Note: the PDK is modified. The flow below ran on IHP SG13G2 with a modified .lib file, in which the cells' delays, pin capacitances and power were randomly rescaled. The results are therefore not those of the original IHP SG13G2. The other PDK files (.lef, .gds, wire RC) are unchanged.

===== src/rtl/imem_loader.sv =====
// imem_loader: boot-time program loader for the instruction memory.
// It takes a byte stream over a valid/ready handshake and builds big-endian
// 32-bit words from it. Each word is written to consecutive word addresses.
// A trailing XOR checksum is checked before the core is let out of reset.
//
// Stream format: N[15:8], N[7:0], 4*N data bytes, then the XOR of all
// preceding bytes.
//
// Ports:
//   clk, rst             clock (rising edge), async active-low reset
//   in_data/in_valid     byte source; in_ready marks acceptance
//   start                re-arm request, honoured only in DONE or ERROR
//   mem_we/addr/wdata    registered instruction-memory write port
//   cpu_hold             1 keeps the core in reset
//   busy, done, error    load status
//
// state  | meaning
// -------+-----------------------------------------------
// LEN_HI | waiting for word count high byte
// LEN_LO | waiting for word count low byte, range check
// DATA   | assembling words and writing them to memory
// CSUM   | waiting for checksum byte
// DONE   | program loaded and verified, core released
// ERROR  | bad length or checksum, core held
module imem_loader #(
    parameter logic [31:0] BASE_ADDR = 32'h0000_0000,
    parameter int          MAX_WORDS = 256
) (
    input  logic        clk,
    input  logic        rst,
    input  logic [7:0]  in_data,
    input  logic        in_valid,
    output logic        in_ready,
    input  logic        start,
    output logic        mem_we,
    output logic [31:0] mem_addr,
    output logic [31:0] mem_wdata,
    output logic        cpu_hold,
    output logic        busy,
    output logic        done,
    output logic        error
);

    typedef enum logic [2:0] {
        S_LEN_HI,
        S_LEN_LO,
        S_DATA,
        S_CSUM,
        S_DONE,
        S_ERROR
    } state_t;

    localparam logic [16:0] MAX_N = 17'(MAX_WORDS);

    state_t      state;
    logic [15:0] len_q;
    logic [15:0] idx_q;
    logic [1:0]  byte_cnt;
    logic [31:0] word_q;
    logic [7:0]  csum_q;

    logic        xfer;
    logic [15:0] len_next;
    logic [31:0] word_next;
    logic [7:0]  csum_next;

    assign xfer      = in_valid && in_ready;
    assign len_next  = {len_q[15:8], in_data};
    assign word_next = {word_q[23:0], in_data};
    assign csum_next = csum_q ^ in_data;

    always_ff @(posedge clk or negedge rst) begin
        if (!rst) begin
            state     <= S_LEN_HI;
            in_ready  <= 1'b1;
            busy      <= 1'b1;
            cpu_hold  <= 1'b1;
            done      <= 1'b0;
            error     <= 1'b0;
            mem_we    <= 1'b0;
            mem_addr  <= BASE_ADDR;
            mem_wdata <= 32'h0;
            len_q     <= 16'h0;
            idx_q     <= 16'h0;
            byte_cnt  <= 2'd0;
            word_q    <= 32'h0;
            csum_q    <= 8'h0;
        end else begin
            mem_we <= 1'b0;
            case (state)
                S_LEN_HI: begin
                    if (xfer) begin
                        len_q[15:8] <= in_data;
                        csum_q      <= csum_next;
                        state       <= S_LEN_LO;
                    end
                end
                S_LEN_LO: begin
                    if (xfer) begin
                        len_q[7:0] <= in_data;
                        csum_q     <= csum_next;
                        if ({1'b0, len_next} > MAX_N) begin
                            state    <= S_ERROR;
                            in_ready <= 1'b0;
                            busy     <= 1'b0;
                            error    <= 1'b1;
                        end else if (len_next == 16'h0) begin
                            state <= S_CSUM;
                        end else begin
                            state <= S_DATA;
                        end
                    end
                end
                S_DATA: begin
                    if (xfer) begin
                        csum_q   <= csum_next;
                        word_q   <= word_next;
                        byte_cnt <= byte_cnt + 2'd1;
                        if (byte_cnt == 2'd3) begin
                            // Address wraps modulo 2^32 by construction.
                            mem_we    <= 1'b1;
                            mem_wdata <= word_next;
                            mem_addr  <= BASE_ADDR + {14'h0, idx_q, 2'b00};
                            idx_q     <= idx_q + 16'd1;
                            if (idx_q == len_q - 16'd1) begin
                                state <= S_CSUM;
                            end
                        end
                    end
                end
                S_CSUM: begin
                    if (xfer) begin
                        in_ready <= 1'b0;
                        busy     <= 1'b0;
                        if (in_data == csum_q) begin
                            state    <= S_DONE;
                            done     <= 1'b1;
                            cpu_hold <= 1'b0;
                        end else begin
                            state <= S_ERROR;
                            error <= 1'b1;
                        end
                    end
                end
                S_DONE, S_ERROR: begin
                    if (start) begin
                        state    <= S_LEN_HI;
                        in_ready <= 1'b1;
                        busy     <= 1'b1;
                        cpu_hold <= 1'b1;
                        done     <= 1'b0;
                        error    <= 1'b0;
                        mem_addr <= BASE_ADDR;
                        len_q    <= 16'h0;
                        idx_q    <= 16'h0;
                        byte_cnt <= 2'd0;
                        word_q   <= 32'h0;
                        csum_q   <= 8'h0;
                    end
                end
                default: begin
                    state    <= S_ERROR;
                    in_ready <= 1'b0;
                    busy     <= 1'b0;
                    cpu_hold <= 1'b1;
                    done     <= 1'b0;
                    error    <= 1'b1;
                end
            endcase
        end
    end

endmodule

===== config.mk =====
export PLATFORM = ihp-sg13g2
export DESIGN_NAME = imem_loader
export DESIGN_NICKNAME = d
export VERILOG_FILES = /design/src/rtl/imem_loader.sv
export SDC_FILE = /design/constraint.sdc
export NUM_CORES = 1
export LEC_CHECK = 0
export BUFFER_PORTS_ARGS = -buffer_cell sg13g2_buf_1
export CAP_MARGIN = 0
export CORE_MARGIN = 20
export CORE_UTILIZATION = 57
export DETAILED_ROUTE_END_ITERATION = 8
export GPL_TIMING_DRIVEN = 0
export LIB_FILES = /design/modified/sg13g2_stdcell_typ_1p20V_25C.lib
export PLACE_DENSITY = 0.91
export SETUP_SLACK_MARGIN = 0.5
export SYNTH_ARGS = -nofsm -noshare
export SYNTH_HDL_FRONTEND = slang
export SYNTH_SLANG_ARGS = --single-unit

===== constraint.sdc =====
create_clock -name clk -period 1.1 [get_ports clk]
set_input_delay 0.055 -clock clk [delete_from_list [all_inputs] [get_ports clk]]
set_output_delay 0.055 -clock clk [all_outputs]
set_load 0.01 [all_outputs]

===== ihp-sg13g2_excerpts/config.mk =====
# Excerpt of ihp-sg13g2/config.mk
# The design's config.mk overrides what is set with ?=.
export DONT_USE_CELLS += \
sg13g2_lgcp_1 \
sg13g2_sighold \
sg13g2_slgcp_1 \
sg13g2_dfrbp_2
export IO_PLACER_V ?= Metal2
export IO_PLACER_H ?= Metal3
export CORE_MARGIN ?= 17.5
export PLACE_DENSITY ?= 0.65
export MIN_ROUTING_LAYER    ?= Metal2
export MAX_ROUTING_LAYER    ?= Metal5

===== ihp-sg13g2_excerpts/tech.lef =====
# Excerpt of ihp-sg13g2/lef/sg13g2_tech.lef
LAYER Metal2
  TYPE ROUTING ;
  DIRECTION VERTICAL ;
  PITCH 0.48 ;
  WIDTH 0.20 ;
END Metal2
LAYER Metal3
  TYPE ROUTING ;
  DIRECTION HORIZONTAL ;
  PITCH 0.42 ;
  WIDTH 0.20 ;
END Metal3
LAYER Metal4
  TYPE ROUTING ;
  DIRECTION VERTICAL ;
  PITCH 0.48 ;
  WIDTH 0.20 ;
END Metal4
LAYER Metal5
  TYPE ROUTING ;
  DIRECTION HORIZONTAL ;
  PITCH 0.42 ;
  WIDTH 0.20 ;
END Metal5
# Excerpt of ihp-sg13g2/lef/sg13g2_stdcell.lef
SITE CoreSite
  CLASS CORE ;
  SIZE 0.48 BY 3.78 ;
END CoreSite

===== ihp-sg13g2_excerpts/setRC.tcl =====
# Excerpt of ihp-sg13g2/setRC.tcl
# kohm/um and pF/um, for estimates until the routed wires are extracted.
set_layer_rc -layer Metal2 -resistance 2.53519E-03 -capacitance 1.69121E-04
set_layer_rc -layer Metal3 -resistance 1.54329E-03 -capacitance 1.82832E-04
set_layer_rc -layer Metal4 -resistance 6.31424E-04 -capacitance 1.66454E-04
set_layer_rc -layer Metal5 -resistance 6.84051E-04 -capacitance 8.57431E-05
set_wire_rc -signal -resistance 2.07259E-03 -capacitance 1.73072E-04
set_wire_rc -clock -resistance 2.48603E-03 -capacitance 1.44812E-04

===== ihp-sg13g2_excerpts/modified/cells.lib =====
/* Modified .lib (not the original IHP SG13G2 values) */
/* An excerpt, not the whole library; the values are the modified ones that the flow read. It holds,
   for a selection of cell families, the type with the most instances after synthesis (run 1). It
   also covers part of the worst setup path after layout (run 1). Some of that path's arcs have
   their delay table, with only the index points near the path's slews and loads. Of an arc's
   conditions, only those that set its delay on the path are kept. The other tables are samples, cut
   to their first index points. Other cells, attributes and tables are omitted. */
/* /design/modified/sg13g2_stdcell_typ_1p20V_25C.lib (modified) */
library (sg13g2_stdcell_typ_1p20V_25C) {
  delay_model : table_lookup;
  capacitive_load_unit (1,pf);
  leakage_power_unit : "1pW";
  time_unit : "1ns";
  voltage_unit : "1V";
  nom_voltage : 1.2;
  power_lut_template (POWER_7x7ds1) {
    variable_1 : input_transition_time;
    variable_2 : total_output_net_capacitance;
  }
  lu_table_template (TIMING_DELAY_7x7ds1) {
    variable_1 : input_net_transition;
    variable_2 : total_output_net_capacitance;
  }
  power_lut_template (passive_POWER_7x1ds1) {
    variable_1 : input_transition_time;
  }
  cell (sg13g2_a221oi_1) {
    area : 14.5152;
    pin (Y) {
      direction : "output";
      function : "!((A1*A2)+(B1*B2)+C1)";
      timing () {
        related_pin : "A1";
        timing_sense : negative_unate;
        timing_type : combinational;
        when : "(A2 * B1 * !B2 * !C1)";
        cell_rise (TIMING_DELAY_7x7ds1) {
          index_1 ("0.0186, 0.0966");
          index_2 ("0.001, 0.0234");
          values ( \
            "0.0694135, 0.199778", \
            "0.0878391, 0.21957" \
          );
        }
      }
    }
    pin (A1) {
      direction : "input";
      capacitance : 0.00323354;
    }
    pin (A2) {
      direction : "input";
      capacitance : 0.00327269;
    }
    pin (B1) {
      direction : "input";
      capacitance : 0.00318774;
    }
    pin (B2) {
      direction : "input";
      capacitance : 0.00329244;
    }
    pin (C1) {
      direction : "input";
      capacitance : 0.00311293;
    }
  }
  cell (sg13g2_a22oi_1) {
    area : 10.8486;
    cell_leakage_power : 156.917;
    pin (Y) {
      direction : "output";
      function : "!((A1*A2)+(B1*B2))";
    }
    pin (A1) {
      direction : "input";
      capacitance : 0.00338293;
    }
    pin (A2) {
      direction : "input";
      capacitance : 0.0033743;
    }
    pin (B1) {
      direction : "input";
      capacitance : 0.00331128;
    }
    pin (B2) {
      direction : "input";
      capacitance : 0.00328678;
    }
  }
  cell (sg13g2_and3_1) {
    area : 12.7008;
    cell_leakage_power : 164.261;
    pin (X) {
      direction : "output";
      function : "(A*B*C)";
      timing () {
        related_pin : "A";
        timing_sense : positive_unate;
        timing_type : combinational;
        cell_rise (TIMING_DELAY_7x7ds1) {
          index_1 ("0.0186, 0.0966");
          index_2 ("0.001, 0.0234");
          values ( \
            "0.0818094, 0.150612", \
            "0.110747, 0.180014" \
          );
        }
      }
    }
    pin (A) {
      direction : "input";
      capacitance : 0.00306822;
    }
    pin (B) {
      direction : "input";
      capacitance : 0.00304244;
    }
    pin (C) {
      direction : "input";
      capacitance : 0.0030522;
    }
  }
  cell (sg13g2_buf_1) {
    area : 7.2576;
    cell_leakage_power : 254.832;
    pin (X) {
      direction : "output";
      function : "A";
      timing () {
        related_pin : "A";
        timing_sense : positive_unate;
        timing_type : combinational;
        cell_fall (TIMING_DELAY_7x7ds1) {
          index_1 ("0.0186, 0.0966, 0.174");
          index_2 ("0.001, 0.0234, 0.039");
          values ( \
            "0.0289841, 0.0593401, 0.0785257", \
            "0.0470147, 0.0781748, 0.0973968", \
            "0.0579816, 0.0899052, 0.109187" \
          );
        }
      }
    }
    pin (A) {
      direction : "input";
      capacitance : 0.00294241;
    }
  }
  cell (sg13g2_dfrbpq_1) {
    area : 48.9888;
    cell_leakage_power : 1077.19;
    pin (Q) {
      direction : "output";
      function : "IQ";
    }
    pin (CLK) {
      direction : "input";
      capacitance : 0.00299125;
      internal_power () {
        rise_power (passive_POWER_7x1ds1) {
          index_1 ("0.0186, 0.0966");
          values ( \
            "0.0058548, 0.00565007" \
          );
        }
      }
    }
    pin (D) {
      direction : "input";
      capacitance : 0.00153319;
    }
    pin (RESET_B) {
      direction : "input";
      capacitance : 0.00549359;
    }
    ff (IQ,IQN) {
      clear : "RESET_B'";
      clocked_on : "CLK";
      next_state : "D";
    }
  }
  cell (sg13g2_dfrbpq_2) {
    area : 50.8032;
    pin (Q) {
      direction : "output";
      function : "IQ";
      timing () {
        related_pin : "CLK";
        timing_sense : non_unate;
        timing_type : rising_edge;
        cell_fall (TIMING_DELAY_7x7ds1) {
          index_1 ("0.0186, 0.0966");
          index_2 ("0.001, 0.0468");
          values ( \
            "0.0984096, 0.13521", \
            "0.12058, 0.157338" \
          );
        }
      }
    }
    pin (CLK) {
      direction : "input";
      capacitance : 0.00300138;
    }
    pin (D) {
      direction : "input";
      capacitance : 0.00153714;
    }
    pin (RESET_B) {
      direction : "input";
      capacitance : 0.00554118;
    }
    ff (IQ,IQN) {
      clear : "RESET_B'";
      clocked_on : "CLK";
      next_state : "D";
    }
  }
  cell (sg13g2_inv_1) {
    area : 5.4432;
    cell_leakage_power : 83.7943;
    pin (Y) {
      direction : "output";
      function : "!(A)";
      timing () {
        related_pin : "A";
        timing_sense : negative_unate;
        timing_type : combinational;
        cell_fall (TIMING_DELAY_7x7ds1) {
          index_1 ("0.0186, 0.0966, 0.174");
          index_2 ("0.001, 0.0234");
          values ( \
            "0.0121291, 0.0440104", \
            "0.0242074, 0.0718885", \
            "0.0307481, 0.092656" \
          );
        }
      }
    }
    pin (A) {
      direction : "input";
      capacitance : 0.00378503;
    }
  }
  cell (sg13g2_mux2_1) {
    area : 18.144;
    cell_leakage_power : 406.459;
    pin (X) {
      direction : "output";
      function : "(!S*A0)+(S*A1)";
      timing () {
        related_pin : "A0";
        timing_sense : positive_unate;
        timing_type : combinational;
        cell_rise (TIMING_DELAY_7x7ds1) {
          index_1 ("0.0186, 0.0966");
          index_2 ("0.001, 0.0234");
          values ( \
            "0.068431, 0.1296", \
            "0.0991918, 0.160649" \
          );
        }
      }
      internal_power () {
        related_pin : "S";
        rise_power (POWER_7x7ds1) {
          index_1 ("0.0186, 0.0966");
          index_2 ("0.001, 0.0234");
          values ( \
            "0.00825986, 0.00860621", \
            "0.00817674, 0.00850552" \
          );
        }
      }
    }
    pin (A0) {
      direction : "input";
      capacitance : 0.00316983;
    }
    pin (A1) {
      direction : "input";
      capacitance : 0.00328846;
    }
    pin (S) {
      direction : "input";
      capacitance : 0.00575735;
    }
  }
  cell (sg13g2_nand2_1) {
    area : 7.2576;
    cell_leakage_power : 155.992;
    pin (Y) {
      direction : "output";
      function : "!(A*B)";
    }
    pin (A) {
      direction : "input";
      capacitance : 0.0034054;
    }
    pin (B) {
      direction : "input";
      capacitance : 0.00351418;
    }
  }
  cell (sg13g2_nand4_1) {
    area : 10.8864;
    pin (Y) {
      direction : "output";
      function : "!(A*B*C*D)";
      timing () {
        related_pin : "C";
        timing_sense : negative_unate;
        timing_type : combinational;
        cell_fall (TIMING_DELAY_7x7ds1) {
          index_1 ("0.0966, 0.174");
          index_2 ("0.001, 0.0234");
          values ( \
            "0.089114, 0.244037", \
            "0.104349, 0.266195" \
          );
        }
      }
    }
    pin (A) {
      direction : "input";
      capacitance : 0.00338782;
    }
    pin (B) {
      direction : "input";
      capacitance : 0.0035522;
    }
    pin (C) {
      direction : "input";
      capacitance : 0.0035743;
    }
    pin (D) {
      direction : "input";
      capacitance : 0.00353922;
    }
  }
  cell (sg13g2_nor2_1) {
    area : 7.2576;
    cell_leakage_power : 98.679;
    pin (Y) {
      direction : "output";
      function : "!(A+B)";
      timing () {
        related_pin : "A";
        timing_sense : negative_unate;
        timing_type : combinational;
        cell_rise (TIMING_DELAY_7x7ds1) {
          index_1 ("0.0186, 0.0966, 0.174");
          index_2 ("0.001, 0.0234");
          values ( \
            "0.030622, 0.126229", \
            "0.0478957, 0.148949", \
            "0.0572816, 0.168773" \
          );
        }
      }
    }
    pin (A) {
      direction : "input";
      capacitance : 0.00337515;
    }
    pin (B) {
      direction : "input";
      capacitance : 0.00324016;
    }
  }
  cell (sg13g2_o21ai_1) {
    area : 9.072;
    cell_leakage_power : 163.366;
    pin (Y) {
      direction : "output";
      function : "!((A1+A2)*B1)";
      timing () {
        related_pin : "A2";
        timing_sense : negative_unate;
        timing_type : combinational;
        cell_rise (TIMING_DELAY_7x7ds1) {
          index_1 ("0.0186, 0.0966");
          index_2 ("0.001, 0.0234");
          values ( \
            "0.0339206, 0.125491", \
            "0.0509805, 0.146155" \
          );
        }
      }
      internal_power () {
        related_pin : "B1";
        rise_power (POWER_7x7ds1) {
          index_1 ("0.0186, 0.0966, 0.174");
          index_2 ("0.001, 0.0234");
          values ( \
            "0.000880331, 0.00114729", \
            "0.000800608, 0.0010246", \
            "0.000877684, 0.000949406" \
          );
        }
      }
    }
    pin (A1) {
      direction : "input";
      capacitance : 0.0030344;
    }
    pin (A2) {
      direction : "input";
      capacitance : 0.00300654;
    }
    pin (B1) {
      direction : "input";
      capacitance : 0.00288867;
    }
  }
  cell (sg13g2_or2_1) {
    area : 9.072;
    cell_leakage_power : 124.087;
    pin (X) {
      direction : "output";
      function : "(A+B)";
    }
    pin (A) {
      direction : "input";
      capacitance : 0.00254281;
    }
    pin (B) {
      direction : "input";
      capacitance : 0.00236603;
    }
  }
  cell (sg13g2_or4_2) {
    area : 16.3296;
    pin (X) {
      direction : "output";
      function : "(A+B+C+D)";
      timing () {
        related_pin : "B";
        timing_sense : positive_unate;
        timing_type : combinational;
        cell_fall (TIMING_DELAY_7x7ds1) {
          index_1 ("0.0186, 0.0966");
          index_2 ("0.001, 0.0468");
          values ( \
            "0.179112, 0.262399", \
            "0.200073, 0.283307" \
          );
        }
      }
    }
    pin (A) {
      direction : "input";
      capacitance : 0.00264496;
    }
    pin (B) {
      direction : "input";
      capacitance : 0.00256998;
    }
    pin (C) {
      direction : "input";
      capacitance : 0.0025374;
    }
    pin (D) {
      direction : "input";
      capacitance : 0.0024494;
    }
  }
  cell (sg13g2_tielo) {
    area : 7.2576;
    cell_leakage_power : 63.0543;
    pin (L_LO) {
      direction : "output";
      function : "0";
    }
  }
  cell (sg13g2_xor2_1) {
    area : 14.5152;
    cell_leakage_power : 271.681;
    pin (X) {
      direction : "output";
      function : "(A^B)";
      timing () {
        related_pin : "A";
        timing_sense : non_unate;
        timing_type : combinational;
        cell_rise (TIMING_DELAY_7x7ds1) {
          index_1 ("0.0186, 0.0966, 0.174");
          index_2 ("0.001, 0.0234");
          values ( \
            "0.0422829, 0.13728", \
            "0.0628845, 0.161112", \
            "0.075492, 0.181174" \
          );
        }
      }
    }
    pin (A) {
      direction : "input";
      capacitance : 0.0063198;
    }
    pin (B) {
      direction : "input";
      capacitance : 0.00564917;
    }
  }
}

(results with the modified .lib)
The excerpt's cells in the synthesized netlist (run 1)
{"lib_cell": "dfrbpq_1", "n": 122, "area_um2": 5976.6}
{"lib_cell": "o21ai_1", "n": 77, "area_um2": 698.5}
{"lib_cell": "inv_1", "n": 51, "area_um2": 277.6}
{"lib_cell": "nand2_1", "n": 47, "area_um2": 341.1}
{"lib_cell": "buf_1", "n": 43, "area_um2": 312.1}
{"lib_cell": "nor2_1", "n": 41, "area_um2": 297.6}
{"lib_cell": "mux2_1", "n": 25, "area_um2": 453.6}
{"lib_cell": "a22oi_1", "n": 22, "area_um2": 238.7}
{"lib_cell": "xor2_1", "n": 18, "area_um2": 261.3}
{"lib_cell": "nand4_1", "n": 6, "area_um2": 65.3}
{"lib_cell": "a221oi_1", "n": 4, "area_um2": 58.1}
{"lib_cell": "and3_1", "n": 4, "area_um2": 50.8}
{"lib_cell": "or2_1", "n": 4, "area_um2": 36.3}
{"lib_cell": "or4_2", "n": 1, "area_um2": 16.3}
{"lib_cell": "tielo", "n": 1, "area_um2": 7.3}
{"lib_cell": "types not in the excerpt (22)", "n": 141, "area_um2": 1486.0}
{"lib_cell": "total", "n": 607, "area_um2": 10577.1}

Worst setup path after layout (run 1), arc by arc
With extracted wires. A load is pins plus wire; the timer also models wire resistance, so a delay can differ from the table's value at that load.
{"block": "layout_launch", "kind": "register -> register", "launch_clock_arrival_ns": 0.2457}
{"lib_cell": "dfrbpq_2", "arc": "CLK->Q", "edge_in_out": "rise->fall", "wire_delay_in_ns": 0.0000, "input_transition_ns": 0.0206, "load_cap_pF": 0.0124, "cell_delay_ns": 0.1081}
{"lib_cell": "buf_1", "arc": "A->X", "edge_in_out": "fall->fall", "wire_delay_in_ns": 0.0002, "input_transition_ns": 0.0191, "load_cap_pF": 0.0118, "cell_delay_ns": 0.0436}
{"lib_cell": "buf_1", "arc": "A->X", "edge_in_out": "fall->fall", "wire_delay_in_ns": 0.0001, "input_transition_ns": 0.0247, "load_cap_pF": 0.0369, "cell_delay_ns": 0.0769}
{"lib_cell": "o21ai_1", "arc": "A2->Y", "edge_in_out": "fall->rise", "wire_delay_in_ns": 0.0005, "input_transition_ns": 0.0656, "load_cap_pF": 0.0203, "cell_delay_ns": 0.1247}
{"lib_cell": "inv_1", "arc": "A->Y", "edge_in_out": "rise->fall", "wire_delay_in_ns": 0.0005, "input_transition_ns": 0.1324, "load_cap_pF": 0.0055, "cell_delay_ns": 0.0382}
{"lib_cell": "or4_2", "arc": "B->X", "edge_in_out": "fall->fall", "wire_delay_in_ns": 0.0001, "input_transition_ns": 0.0258, "load_cap_pF": 0.0087, "cell_delay_ns": 0.1951}
{"lib_cell": "a221oi_1", "arc": "A1->Y", "edge_in_out": "fall->rise", "wire_delay_in_ns": 0.0002, "input_transition_ns": 0.0480, "load_cap_pF": 0.0080, "cell_delay_ns": 0.1172}
{"lib_cell": "nand4_1", "arc": "C->Y", "edge_in_out": "rise->fall", "wire_delay_in_ns": 0.0001, "input_transition_ns": 0.1064, "load_cap_pF": 0.0113, "cell_delay_ns": 0.1624}
{"lib_cell": "a221oi_1", "arc": "B1->Y", "edge_in_out": "fall->rise", "wire_delay_in_ns": 0.0002, "input_transition_ns": 0.1342, "load_cap_pF": 0.0129, "cell_delay_ns": 0.1569}
{"block": "layout_capture", "arrival_ns": 1.2708, "required_ns": 1.2505, "slack_ns": -0.0203}

(results with the modified .lib)
==> results of run 1 <==
Yosys cell counts, drive strengths merged (8+ instances only):
| library cell | number | area share |
|---|---|---|
| xor2 | 18 | 0.025 |
| nand2 | 49 | 0.034 |
| a22oi | 22 | 0.023 |
| dfrbpq | 122 | 0.57 |
| o21ai | 77 | 0.066 |
| buf | 53 | 0.039 |
| nand2b | 22 | 0.019 |
| nor2 | 42 | 0.029 |
| inv | 51 | 0.026 |
| nor2b | 9 | 0.0081 |
| xnor2 | 12 | 0.016 |
| mux2 | 29 | 0.050 |
| nor4 | 8 | 0.0093 |
| nand3 | 38 | 0.033 |
| a21oi | 14 | 0.012 |
metal layers:
| layer | track usage | part of all wire | vias up |
|---|---|---|---|
| Metal2 | 0.3594 | 0.44 | 3371 |
| Metal3 | 0.1785 | 0.37 | 864 |
| Metal5 | 0 | 0.0056 | - |
| Metal4 | 0.01687 | 0.18 | 48 |
| Metal1 | - | - | 2782 |
cells by family after synthesis:
| group | synth area share |
|---|---|
| and+or+nand+nor | 0.1676 |
| DFF | 0.5651 |
| AOI/OAI and AO/OA | 0.1097 |
| buffers and inverters | 0.06536 |
| xor gates and xnor gates | 0.04117 |
| muxes | 0.05043 |
| other | 0.0006862 |
sequential cells by signal, summed over array words and instances, names as in the netlist:
name / flops
word_q: 24
done: 1
cpu_hold: 1
state: 3
csum_q: 8
mem_addr: 16
mem_wdata: 32
mem_we: 1
byte_cnt: 2
error: 1
len_q: 16
busy: 1
idx_q: 16
worst max-delay path, cell delays in order (launching register included):
cell	delay, ps
dfrbpq_2	110
buf_1	40
buf_1	80
o21ai_1	120
inv_1	40
or4_2	200
a221oi_1	120
nand4_1	160
a221oi_1	160
cells in the final DEF, fill, tap and decap left out, types with 5 or more instances in the layout:
master and n:
a22oi_1 22, buf_4 39, nand2b_1 21, dfrbpq_1 102, o21ai_1 77, nor4_2 5, buf_8 73, buf_16 29
nor2b_1 6, tielo 16, a21oi_2 10, buf_2 35, xor2_1 18, dlygate4sd3_1 10, nand2_1 14, nand2_2 35
nor2_2 10, nand3_1 38, nor2_1 32, mux2_1 25, xnor2_1 12, buf_1 181, inv_1 50, dfrbpq_2 20
nand4_1 6
area by class of cell:
class / instances / area (um^2)
tie: 16 / 116.1
timing repair buffer: 258 / 3544
inverter: 51 / 290.3
sequential: 122 / 6013
multi-input combinational: 380 / 4166
clock buffer: 56 / 909.0
fill: 372 / 1989
buffer: 53 / 945.3
worst max path at each step:
stage / to / start / slack (ps)
global placement: mem_wdata[5]$_DFFE_PN0P_ / rst / -620
floorplan: state[0]$_DFFE_PN0P_ / len_q[0]$_DFFE_PN0P_ / 190
global route: state[0]$_DFFE_PN0P_ / len_q[1]$_DFFE_PN0P_ / -50
detailed placement: mem_wdata[14]$_DFFE_PN0P_ / state[2]$_DFFE_PN0P_ / -140
finish: state[0]$_DFFE_PN0P_ / len_q[1]$_DFFE_PN0P_ / -20
CTS: state[0]$_DFFE_PN0P_ / len_q[3]$_DFFE_PN0P_ / 80
where the power goes:
group          internal (mW)  switching [mW]
sequential              3.55           0.398
combinational           1.57            2.28
clock                   1.41            1.82
stage by stage:
step                setup WS, ps  total power, mW    util  std cells  instance area (um^2)
finish                    -20.26            11.03  0.8893        936                 15980
global route              -45.28            11.33  0.8893        936                 15980
CTS                        79.65            9.620  0.8056        888                 14480
detailed placement        -141.7            5.945  0.6557        736                 11780
global placement          -618.5            5.747  0.6359        687                 11430
floorplan                  193.3            5.319       -        622                 10960
repair_timing:
item,4_1_cts,5_1_grt
endpoints found under the setup margin,122,122
setup buffers,86,48
hold endpoints to repair,23,0
pin swaps,72,64
resized for setup,152,134
hold buffers,10,0
==> flow_metrics.env, run 1 <==
export IMPL_grt_max_degree=17
export IMPL_clockRootBuffer="buf_4"
export IMPL_rr_startpoint="len_q[1]$_DFFE_PN0P_"
export IMPL_nWellTaps=0
export IMPL_drive_gt1_frac=0.2895
export IMPL_cts_clk_slew_worst_paths_ps=20
export IMPL_drtIter0Drc=1016
export IMPL_pwr_density_cell_mw_per_mm2=690.1
export IMPL_die_h_um=176.2
export IMPL_drv_fanout=1
export IMPL_skew_ps=12.46
export IMPL_first_pass_iters=5
export IMPL_htree_levels=5
export IMPL_cts_sinks=122
export IMPL_clock_path_buffers=3
export IMPL_violations="max-fanout violations, negative setup slack"
export IMPL_outcome="finished with violations"
export IMPL_leakage_nw=590.9
export IMPL_detail_route_wl_per_cell_um=41.21
export IMPL_slew_violations=0
export IMPL_vdd_drop_max_mv=10.29
export IMPL_synthCells=607
export IMPL_timing_fmax_mhz=892.7
export IMPL_min_from="in_data[1]"
export IMPL_reg2reg_depth=8
export IMPL_relSlewSlack=0.9129
export IMPL_synthesis_area_mm2=0.01058
export IMPL_drc_errors=0
export IMPL_worstPathArrival_ps=1270
export IMPL_reg2reg_slack_ps=-20
export IMPL_worstReg2RegEnd="state[0]$_DFFE_PN0P_"
export IMPL_numCtsBuffers=49
export IMPL_place_congestion=0.5317
export IMPL_critPathMaxFanout=4
export IMPL_n_antenna_cell=0
export IMPL_finalCritPeriodShare=1.018
export IMPL_endpoint_kind="flip-flop"
export IMPL_ios=82
export IMPL_ys_warn_count=1
export IMPL_path_class="flip-flop to flip-flop"
export IMPL_layout_nets=943
export IMPL_vias_per_cell=7.548
export IMPL_clk_latency_ps=250
export IMPL_hold_path_end="csum_q[1]$_DFFE_PN0P_"
export IMPL_core_mm2=0.01797
export IMPL_grt_pass1_vias=6011
export IMPL_dp_hpwl_mm=15.86
export IMPL_setup_tns_final_ps=-20.26
export IMPL_wl_metal2_mm=17.15
export IMPL_hp_class="input port to flip-flop"
export IMPL_ys_seq_elements=122
export IMPL_wl_metal3_mm=14.18
export IMPL_detail_route_antenna_nets=0
export IMPL_drv_cap=0
export IMPL_tightestPinTransition_ps=218.3
export IMPL_min_delay_path_depth=4
export IMPL_ys_types=37
export IMPL_wl_metal4_mm=7.018
export IMPL_holdWs_ps=27.01
export IMPL_yosysSeqAreaShare=0.5651
export IMPL_fp_row_count=35
export IMPL_grt_overflow=0
export IMPL_area_growth_syn_to_layout_pct=51.10
export IMPL_dieArea_mm2=0.03106
export IMPL_setup_violations_final=1
export IMPL_vias=7065
export IMPL_worst_ep_required_time_ps=1250
export IMPL_synthFlopType="dfrbpq_1"
export IMPL_min_period_ps=1120
export IMPL_avgSynthCellArea_um2=17.43
export IMPL_cts_tree="built"
export IMPL_grt_first_pass_wirelength_mm=45.88
export IMPL_port_buffers=65
export IMPL_start_kind="flip-flop"
export IMPL_drt_total_wl_mm=38.57
export IMPL_dieWidth_um=176.2
export IMPL_antenna_found_initial=0
export IMPL_start_util=0.5886
export IMPL_hold_viol=0
export IMPL_layout_setup_ws_ps=-20.26
export IMPL_track_usage=0.1326
export IMPL_rsz0062_at_grt="true"
Note: power is estimated with default switching activity, not from simulation.
==> inputs of run 2 (changes only) <==
==> constraint.sdc (replaced) <==
create_clock -name clk -period 1.1 [get_ports clk]
set_input_delay 0.22 -clock clk [delete_from_list [all_inputs] [get_ports clk]]
set_output_delay 0.22 -clock clk [all_outputs]
set_load 0.05 [all_outputs]
(results with the modified .lib)
==> run 2 against run 1 <==
Compared with the run above: the run still ends with max-fanout violations, negative setup slack unresolved; hold slack better by 120 ps; clock skew fell by 3.1 ps; via count increased by 7.8%; global-route usage grew 2.0 points; first-iteration DRC count grew 19%; maximum frequency decreased by 0.95%; clock power is 3% higher; power rose by 3.9%; flip-flop and latch count stayed put; final area up 6.1%; final cell count grew 5.2%; core utilization rose by 5.5 points; critical path type unchanged; critical endpoint unchanged.
==> flow_metrics.env, run 2 (synthesized netlist as in run 1, its figures left out) <==
export IMPL_leakage_nw=610.6
export IMPL_path_cells="xnor2_1 -> buf_1 -> and2_1 -> a22oi_1 -> a221oi_1 -> nand4_1 -> a221oi_1"
export IMPL_maxUsedRoutingLayer="Metal5"
export IMPL_power_mw=11.46
export IMPL_slew_violations=0
export IMPL_vias_per_cell=7.734
export IMPL_post_place_ws_ps=-316.0
export IMPL_clk_latency_ps=250
export IMPL_fp_row_count=35
export IMPL_grt_max_degree=17
export IMPL_dieArea_mm2=0.03106
export IMPL_clock_path_buffers=3
export IMPL_min_period_ps=1131
export IMPL_track_usage=0.1523
export IMPL_grt_first_pass_wirelength_mm=52.29
export IMPL_worstPathArrival_ps=1290
export IMPL_worst_ep_required_time_ps=1260
export IMPL_place_congestion=0.5416
export IMPL_place_inst=734
export IMPL_die_h_um=176.2
export IMPL_holdWs_ps=151.6
export IMPL_wl_metal3_mm=16.78
export IMPL_final_area_mm2=0.01696
export IMPL_crit_family="compound AO/OA/AOI/OAI gates"
export IMPL_hold_viol=0
export IMPL_min_delay_path_depth=3
export IMPL_vdd_drop_max_mv=13.71
export IMPL_ios=82
export IMPL_layout_nets=991
export IMPL_grt_overflow=0
export IMPL_detail_route_antenna_nets=0
export IMPL_first_pass_iters=5
export IMPL_skew_ps=9.391
export IMPL_grt_pass1_vias=6575
export IMPL_reg_largest_list="mem_wdata: 32 flops, word_q: 24 flops"
export IMPL_ctsHoldBuffers=0
export IMPL_rr_startpoint="len_q[8]$_DFFE_PN0P_"
export IMPL_htree_levels=5
export IMPL_setup_violations_final=1
export IMPL_finalCritPeriodShare=1.028
export IMPL_nWellTaps=0
export IMPL_antenna_found_initial=0
export IMPL_cp_startpoint="len_q[8]$_DFFE_PN0P_"
export IMPL_endpoint_kind="flip-flop"
export IMPL_min_from="in_data[3]"
export IMPL_layout_common_cells="buf_1 (197), buf_8 (115), o21ai_1 (77)"
export IMPL_stdcell_count=985
export IMPL_rsz0062_at_grt="true"
export IMPL_cts_sinks=122
export IMPL_final_common_cell="buf_1"
export IMPL_area_growth_syn_to_layout_pct=60.38
export IMPL_timing_fmax_mhz=884.2
export IMPL_start_kind="flip-flop"
export IMPL_relSlewSlack=0.9216
export IMPL_path_class="flip-flop to flip-flop"
export IMPL_clockRootBuffer="buf_4"
export IMPL_pwr_density_cell_mw_per_mm2=675.4
export IMPL_largest_reg_flops=32
export IMPL_reg2reg_depth=7
export IMPL_largest_register="mem_wdata"
export IMPL_wl_metal4_mm=10.01
export IMPL_critPathSlowestCell="dfrbpq_1"
export IMPL_drc_errors=0
export IMPL_n_antenna_cell=0
export IMPL_dieWidth_um=176.2
export IMPL_core_mm2=0.01797
export IMPL_cts_clk_slew_worst_paths_ps=30
export IMPL_layout_setup_ws_ps=-30.98
export IMPL_drv_fanout=1
export IMPL_outcome="finished with violations"
export IMPL_drive_gt1_frac=0.3614
export IMPL_cp_num_buf_inv=1
export IMPL_port_buffers=65
export IMPL_wl_metal2_mm=19.04
export IMPL_vias=7618
export IMPL_tightestPinTransition_ps=196.5
export IMPL_drt_total_wl_mm=46.21
export IMPL_dp_hpwl_mm=16.31
export IMPL_cts_tree="built"
export IMPL_violations="max-fanout violations, negative setup slack"
export IMPL_numCtsBuffers=49
export IMPL_detail_route_wl_per_cell_um=46.92
export IMPL_start_util=0.5886
export IMPL_hp_class="input port to flip-flop"
export IMPL_cpPeakStageDelay_ps=180
export IMPL_cp_common_cell="a221oi_1"
export IMPL_critPathMaxFanout=5
export IMPL_place_area_mm2=0.01176
export IMPL_drtIter0Drc=1210
export IMPL_worst_path_stages=7
export IMPL_drv_cap=0
## run 2: cell count changes in the layout (fill, tap and decap cells not counted), moves of 7 or more
cell and delta:
buf_1 +16, buf_8 +42, dfrbpq_1 -41, dfrbpq_2 +41
dlygate4sd3_1 -10, nor2_1 -7, nor2_2 +7
## run 2: repair_timing
| action | CTS | global route |
|---|---|---|
| pin swaps | 63 | 37 |
| endpoints found under the setup margin | 176 | 184 |
| gates resized for setup | 386 | 86 |
| gates cloned | 0 | 0 |
| setup buffers | 130 | 64 |
## run 2: final cells by class
class / instances / area [um^2]
Tie cell: 16 / 116.1
Sequential cell: 122 / 6087
Timing Repair Buffer: 306 / 4453
Clock buffer: 57 / 914.5
Buffer: 53 / 921.7
Inverter: 51 / 297.6
Multi-Input combinational cell: 380 / 4175
Fill cell: 260 / 1007
## run 2: per-layer routing
| metal | track usage | up-vias |
|---|---|---|
| Metal1 | - | 2863 |
| Metal2 | 0.3909 | 3601 |
| Metal3 | 0.2068 | 1091 |
| Metal5 | 0 | - |
| Metal4 | 0.03887 | 63 |
## run 2: through the flow
step                setup TNS (ps)    util
finish                      -30.98  0.9440
floorplan                        0       -
CTS                              0  0.8842
global placement            -90040  0.6356
global route                -42.55  0.9440
detailed placement          -10120  0.6546
## run 2: worst paths after layout
check / endpoint / slack (ps)
min in group asynchronous: mem_addr[5]$_DFFE_PN0P_ / 190
max reg2reg: state[0]$_DFFE_PN0P_ / -30
min: csum_q[3]$_DFFE_PN0P_ / 150
min reg2reg: csum_q[2]$_DFFE_PN0P_ / 180
max: state[0]$_DFFE_PN0P_ / -30
max in group asynchronous: mem_wdata[20]$_DFFE_PN0P_ / 480
## run 2: power breakdown
part           switching (mW)  total [mW]  internal, mW
combinational            2.70        4.14          1.44
clock                    1.91        3.32          1.41
sequential              0.441        3.99          3.55
## run 2: tightest hold or removal path, cell delays in order
cell and delay (ps):
buf_1 70, nand2b_1 50, o21ai_1 40
==> inputs of run 3 (changes only) <==
- GPL_TIMING_DRIVEN: 0 -> not set
- RECOVER_POWER: not set -> 50
- SKIP_LAST_GASP: not set -> 1
(results with the modified .lib)
==> run 3 against run 2 <==
Compared with the run above: largest cell class unchanged; the flow still finishes with violations (max-fanout violations, negative setup slack); clock skew grew 5.3 ps; first-iteration DRC count shrank 22%; non-clock buffer count is 20 lower; final area decreased by 2.0%; clock power down 2%.
==> flow_metrics.env, run 3 (synthesized netlist as in run 1, its figures left out) <==
export IMPL_clockRootBuffer="buf_4"
export IMPL_p_clk_frac=0.301
export IMPL_post_place_ws_ps=101.6
export IMPL_hold_viol=0
export IMPL_cpPeakStageDelay_ps=200
export IMPL_p_seq_frac=0.369
export IMPL_finalCritPeriodShare=1.076
export IMPL_fp_row_count=35
export IMPL_dieArea_mm2=0.03106
export IMPL_detail_route_antenna_nets=0
export IMPL_clk_latency_ps=250
export IMPL_detail_route_wl_per_cell_um=44.94
export IMPL_grt_first_pass_wirelength_mm=51.25
export IMPL_crit_end="state[0]$_DFFE_PN0P_"
export IMPL_die_h_um=176.2
export IMPL_drv_fanout=1
export IMPL_power_internal_mw=6.168
export IMPL_leakage_nw=599.8
export IMPL_grt_pass1_vias=6388
export IMPL_combPwrFrac=0.330
export IMPL_layout_nets=971
export IMPL_port_buffers=65
export IMPL_ios=82
export IMPL_layout_common_cells="buf_1 (197), buf_8 (109), o21ai_1 (77)"
export IMPL_critPathSlowestCell="or4_1"
export IMPL_layout_setup_ws_ps=-83.59
export IMPL_rr_startpoint="len_q[1]$_DFFE_PN0P_"
export IMPL_drtIter0Drc=943
export IMPL_critPathMaxFanout=4
export IMPL_top_usage_layer="Metal2"
export IMPL_rsz0062_at_grt="true"
export IMPL_path_class="flip-flop to flip-flop"
export IMPL_p_sw_mw=4.674
export IMPL_reg2reg_slack_ps=-80
export IMPL_cts_tree="built"
export IMPL_area_growth_syn_to_layout_pct=57.20
export IMPL_worstPathArrival_ps=1350
export IMPL_clock_path_buffers=3
export IMPL_violations="max-fanout violations, negative setup slack"
export IMPL_path_cells="or4_1 -> buf_4 -> buf_1 -> nor3_1 -> a22oi_1 -> a221oi_1 -> nand4_1 -> a221oi_1"
export IMPL_largest_reg_flops=32
export IMPL_use_metal2=0.3981
export IMPL_min_period_ps=1184
export IMPL_core_mm2=0.01797
export IMPL_grt_overflow=0
export IMPL_track_usage=0.1507
export IMPL_slew_violations=0
export IMPL_place_congestion=0.5421
export IMPL_drv_cap=0
export IMPL_worstReg2RegEnd="state[0]$_DFFE_PN0P_"
export IMPL_hp_class="input port to flip-flop"
export IMPL_start_util=0.5886
export IMPL_relSlewSlack=0.9212
export IMPL_endpoint_kind="flip-flop"
export IMPL_htree_levels=5
export IMPL_final_util=0.9253
export IMPL_nWellTaps=0
export IMPL_grt_max_degree=17
export IMPL_start_kind="flip-flop"
export IMPL_timing_fmax_mhz=844.9
export IMPL_numCtsBuffers=49
export IMPL_outcome="finished with violations"
export IMPL_pwr_density_cell_mw_per_mm2=652.0
export IMPL_min_delay_path_depth=3
export IMPL_worst_ep_required_time_ps=1260
export IMPL_largest_register="mem_wdata"
export IMPL_reg2reg_depth=8
export IMPL_first_pass_iters=4
export IMPL_drive_gt1_frac=0.3454
export IMPL_vias=7345
export IMPL_p_sw_frac=0.4311
export IMPL_setup_violations_final=1
export IMPL_cts_clk_slew_worst_paths_ps=20
export IMPL_use_metal3=0.1927
export IMPL_power_mw=10.84
export IMPL_vias_per_cell=7.619
export IMPL_grt_util_metal4=0.04210
export IMPL_skew_ps=14.68
export IMPL_dp_hpwl_mm=15.49
export IMPL_cp_common_cell="a221oi_1"
export IMPL_vdd_drop_max_mv=13.55
export IMPL_tightestPinTransition_ps=197.6
export IMPL_n_antenna_cell=0
export IMPL_cp_startpoint="len_q[1]$_DFFE_PN0P_"
export IMPL_dieWidth_um=176.2
export IMPL_cts_sinks=122
export IMPL_drt_total_wl_mm=43.32
export IMPL_reg_largest_list="mem_wdata: 32 flops, word_q: 24 flops"
export IMPL_drc_errors=0
export IMPL_antenna_found_initial=0
export IMPL_final_common_cell="buf_1"
run 3: changes by cell type in the layout (fill, tap and decap cells not counted), moves of 2 or more:
cell / change
buf_16: -2
nand2_1: -8
nor2_1: +8
dfrbpq_2: -13
a21oi_2: +4
buf_2: -8
buf_8: -6
buf_4: -5
nand2b_1: -3
dfrbpq_1: +13
nand2b_2: +3
nor2_2: -8
nand2_2: +8
a21oi_1: -4
run 3: power by group through the flow:
| stage | clock network (mW) | logic (mW) | registers [mW] |
|---|---|---|---|
| 2_1_floorplan | 0 | 1.62 | 3.80 |
| 3_3_place_gp | 0 | 1.90 | 3.89 |
| 3_5_place_dp | 0 | 2.03 | 3.91 |
| 4_1_cts | 2.88 | 2.62 | 3.89 |
| 5_1_grt | 3.36 | 3.69 | 4.01 |
| 6_report | 3.26 | 3.58 | 4.00 |
run 3: how the worst min path moves through the flow:
stage | from | endpoint | slack, ps
after floorplan | csum_q[0]$_DFFE_PN0P_ | csum_q[0]$_DFFE_PN0P_ | 160
after detailed placement | mem_wdata[16]$_DFFE_PN0P_ | mem_wdata[16]$_DFFE_PN0P_ | 170
after global routing | in_data[3] | csum_q[3]$_DFFE_PN0P_ | 150
after global placement | csum_q[6]$_DFFE_PN0P_ | csum_q[6]$_DFFE_PN0P_ | 160
final | in_data[3] | csum_q[3]$_DFFE_PN0P_ | 150
after CTS | in_data[7] | csum_q[7]$_DFFE_PN0P_ | 140
run 3: timing repair:
item / in CTS / in global routing
gates resized for setup: 379 / 91
setup buffers: 128 / 71
hold buffers: 0 / 0
pin swaps: 55 / 56
cloned: 0 / 0
endpoints found under the setup margin: 176 / 176
run 3: worst max-delay path, delay by kind of cell (launching register included):
family	cells	cell delay (ps)
buf+inv	2	100
simple gates	3	520
flops	1	120
compound gates	3	350
run 3: metrics by stage:
stage / hold slack [ps] / instance area [um^2] / instances / setup TNS, ps
floorplan: 156.8 / 10950 / 622 / 0
global placement: 162.6 / 11410 / 709 / 0
detailed placement: 165.9 / 11410 / 709 / 0
CTS: 136.7 / 15350 / 893 / 0
global route: 151.3 / 16630 / 964 / -67.50
finish: 152.9 / 16630 / 964 / -83.59
run 3: layer usage:
layer / vias to the layer above / wire length (um)
Metal5: - / 265
Metal1: 2818 / -
Metal2: 3440 / 18040
Metal4: 53 / 9507
Metal3: 1034 / 15510
run 3: final cells by class:
cell class                      count  area, um^2
Fill cell                         327        1343
Tie cell                           16       116.1
Timing Repair Buffer              339        5004
Inverter                           51       324.8
Clock buffer                       56       907.2
Sequential cell                   122        6064
Multi-Input combinational cell    380        4213
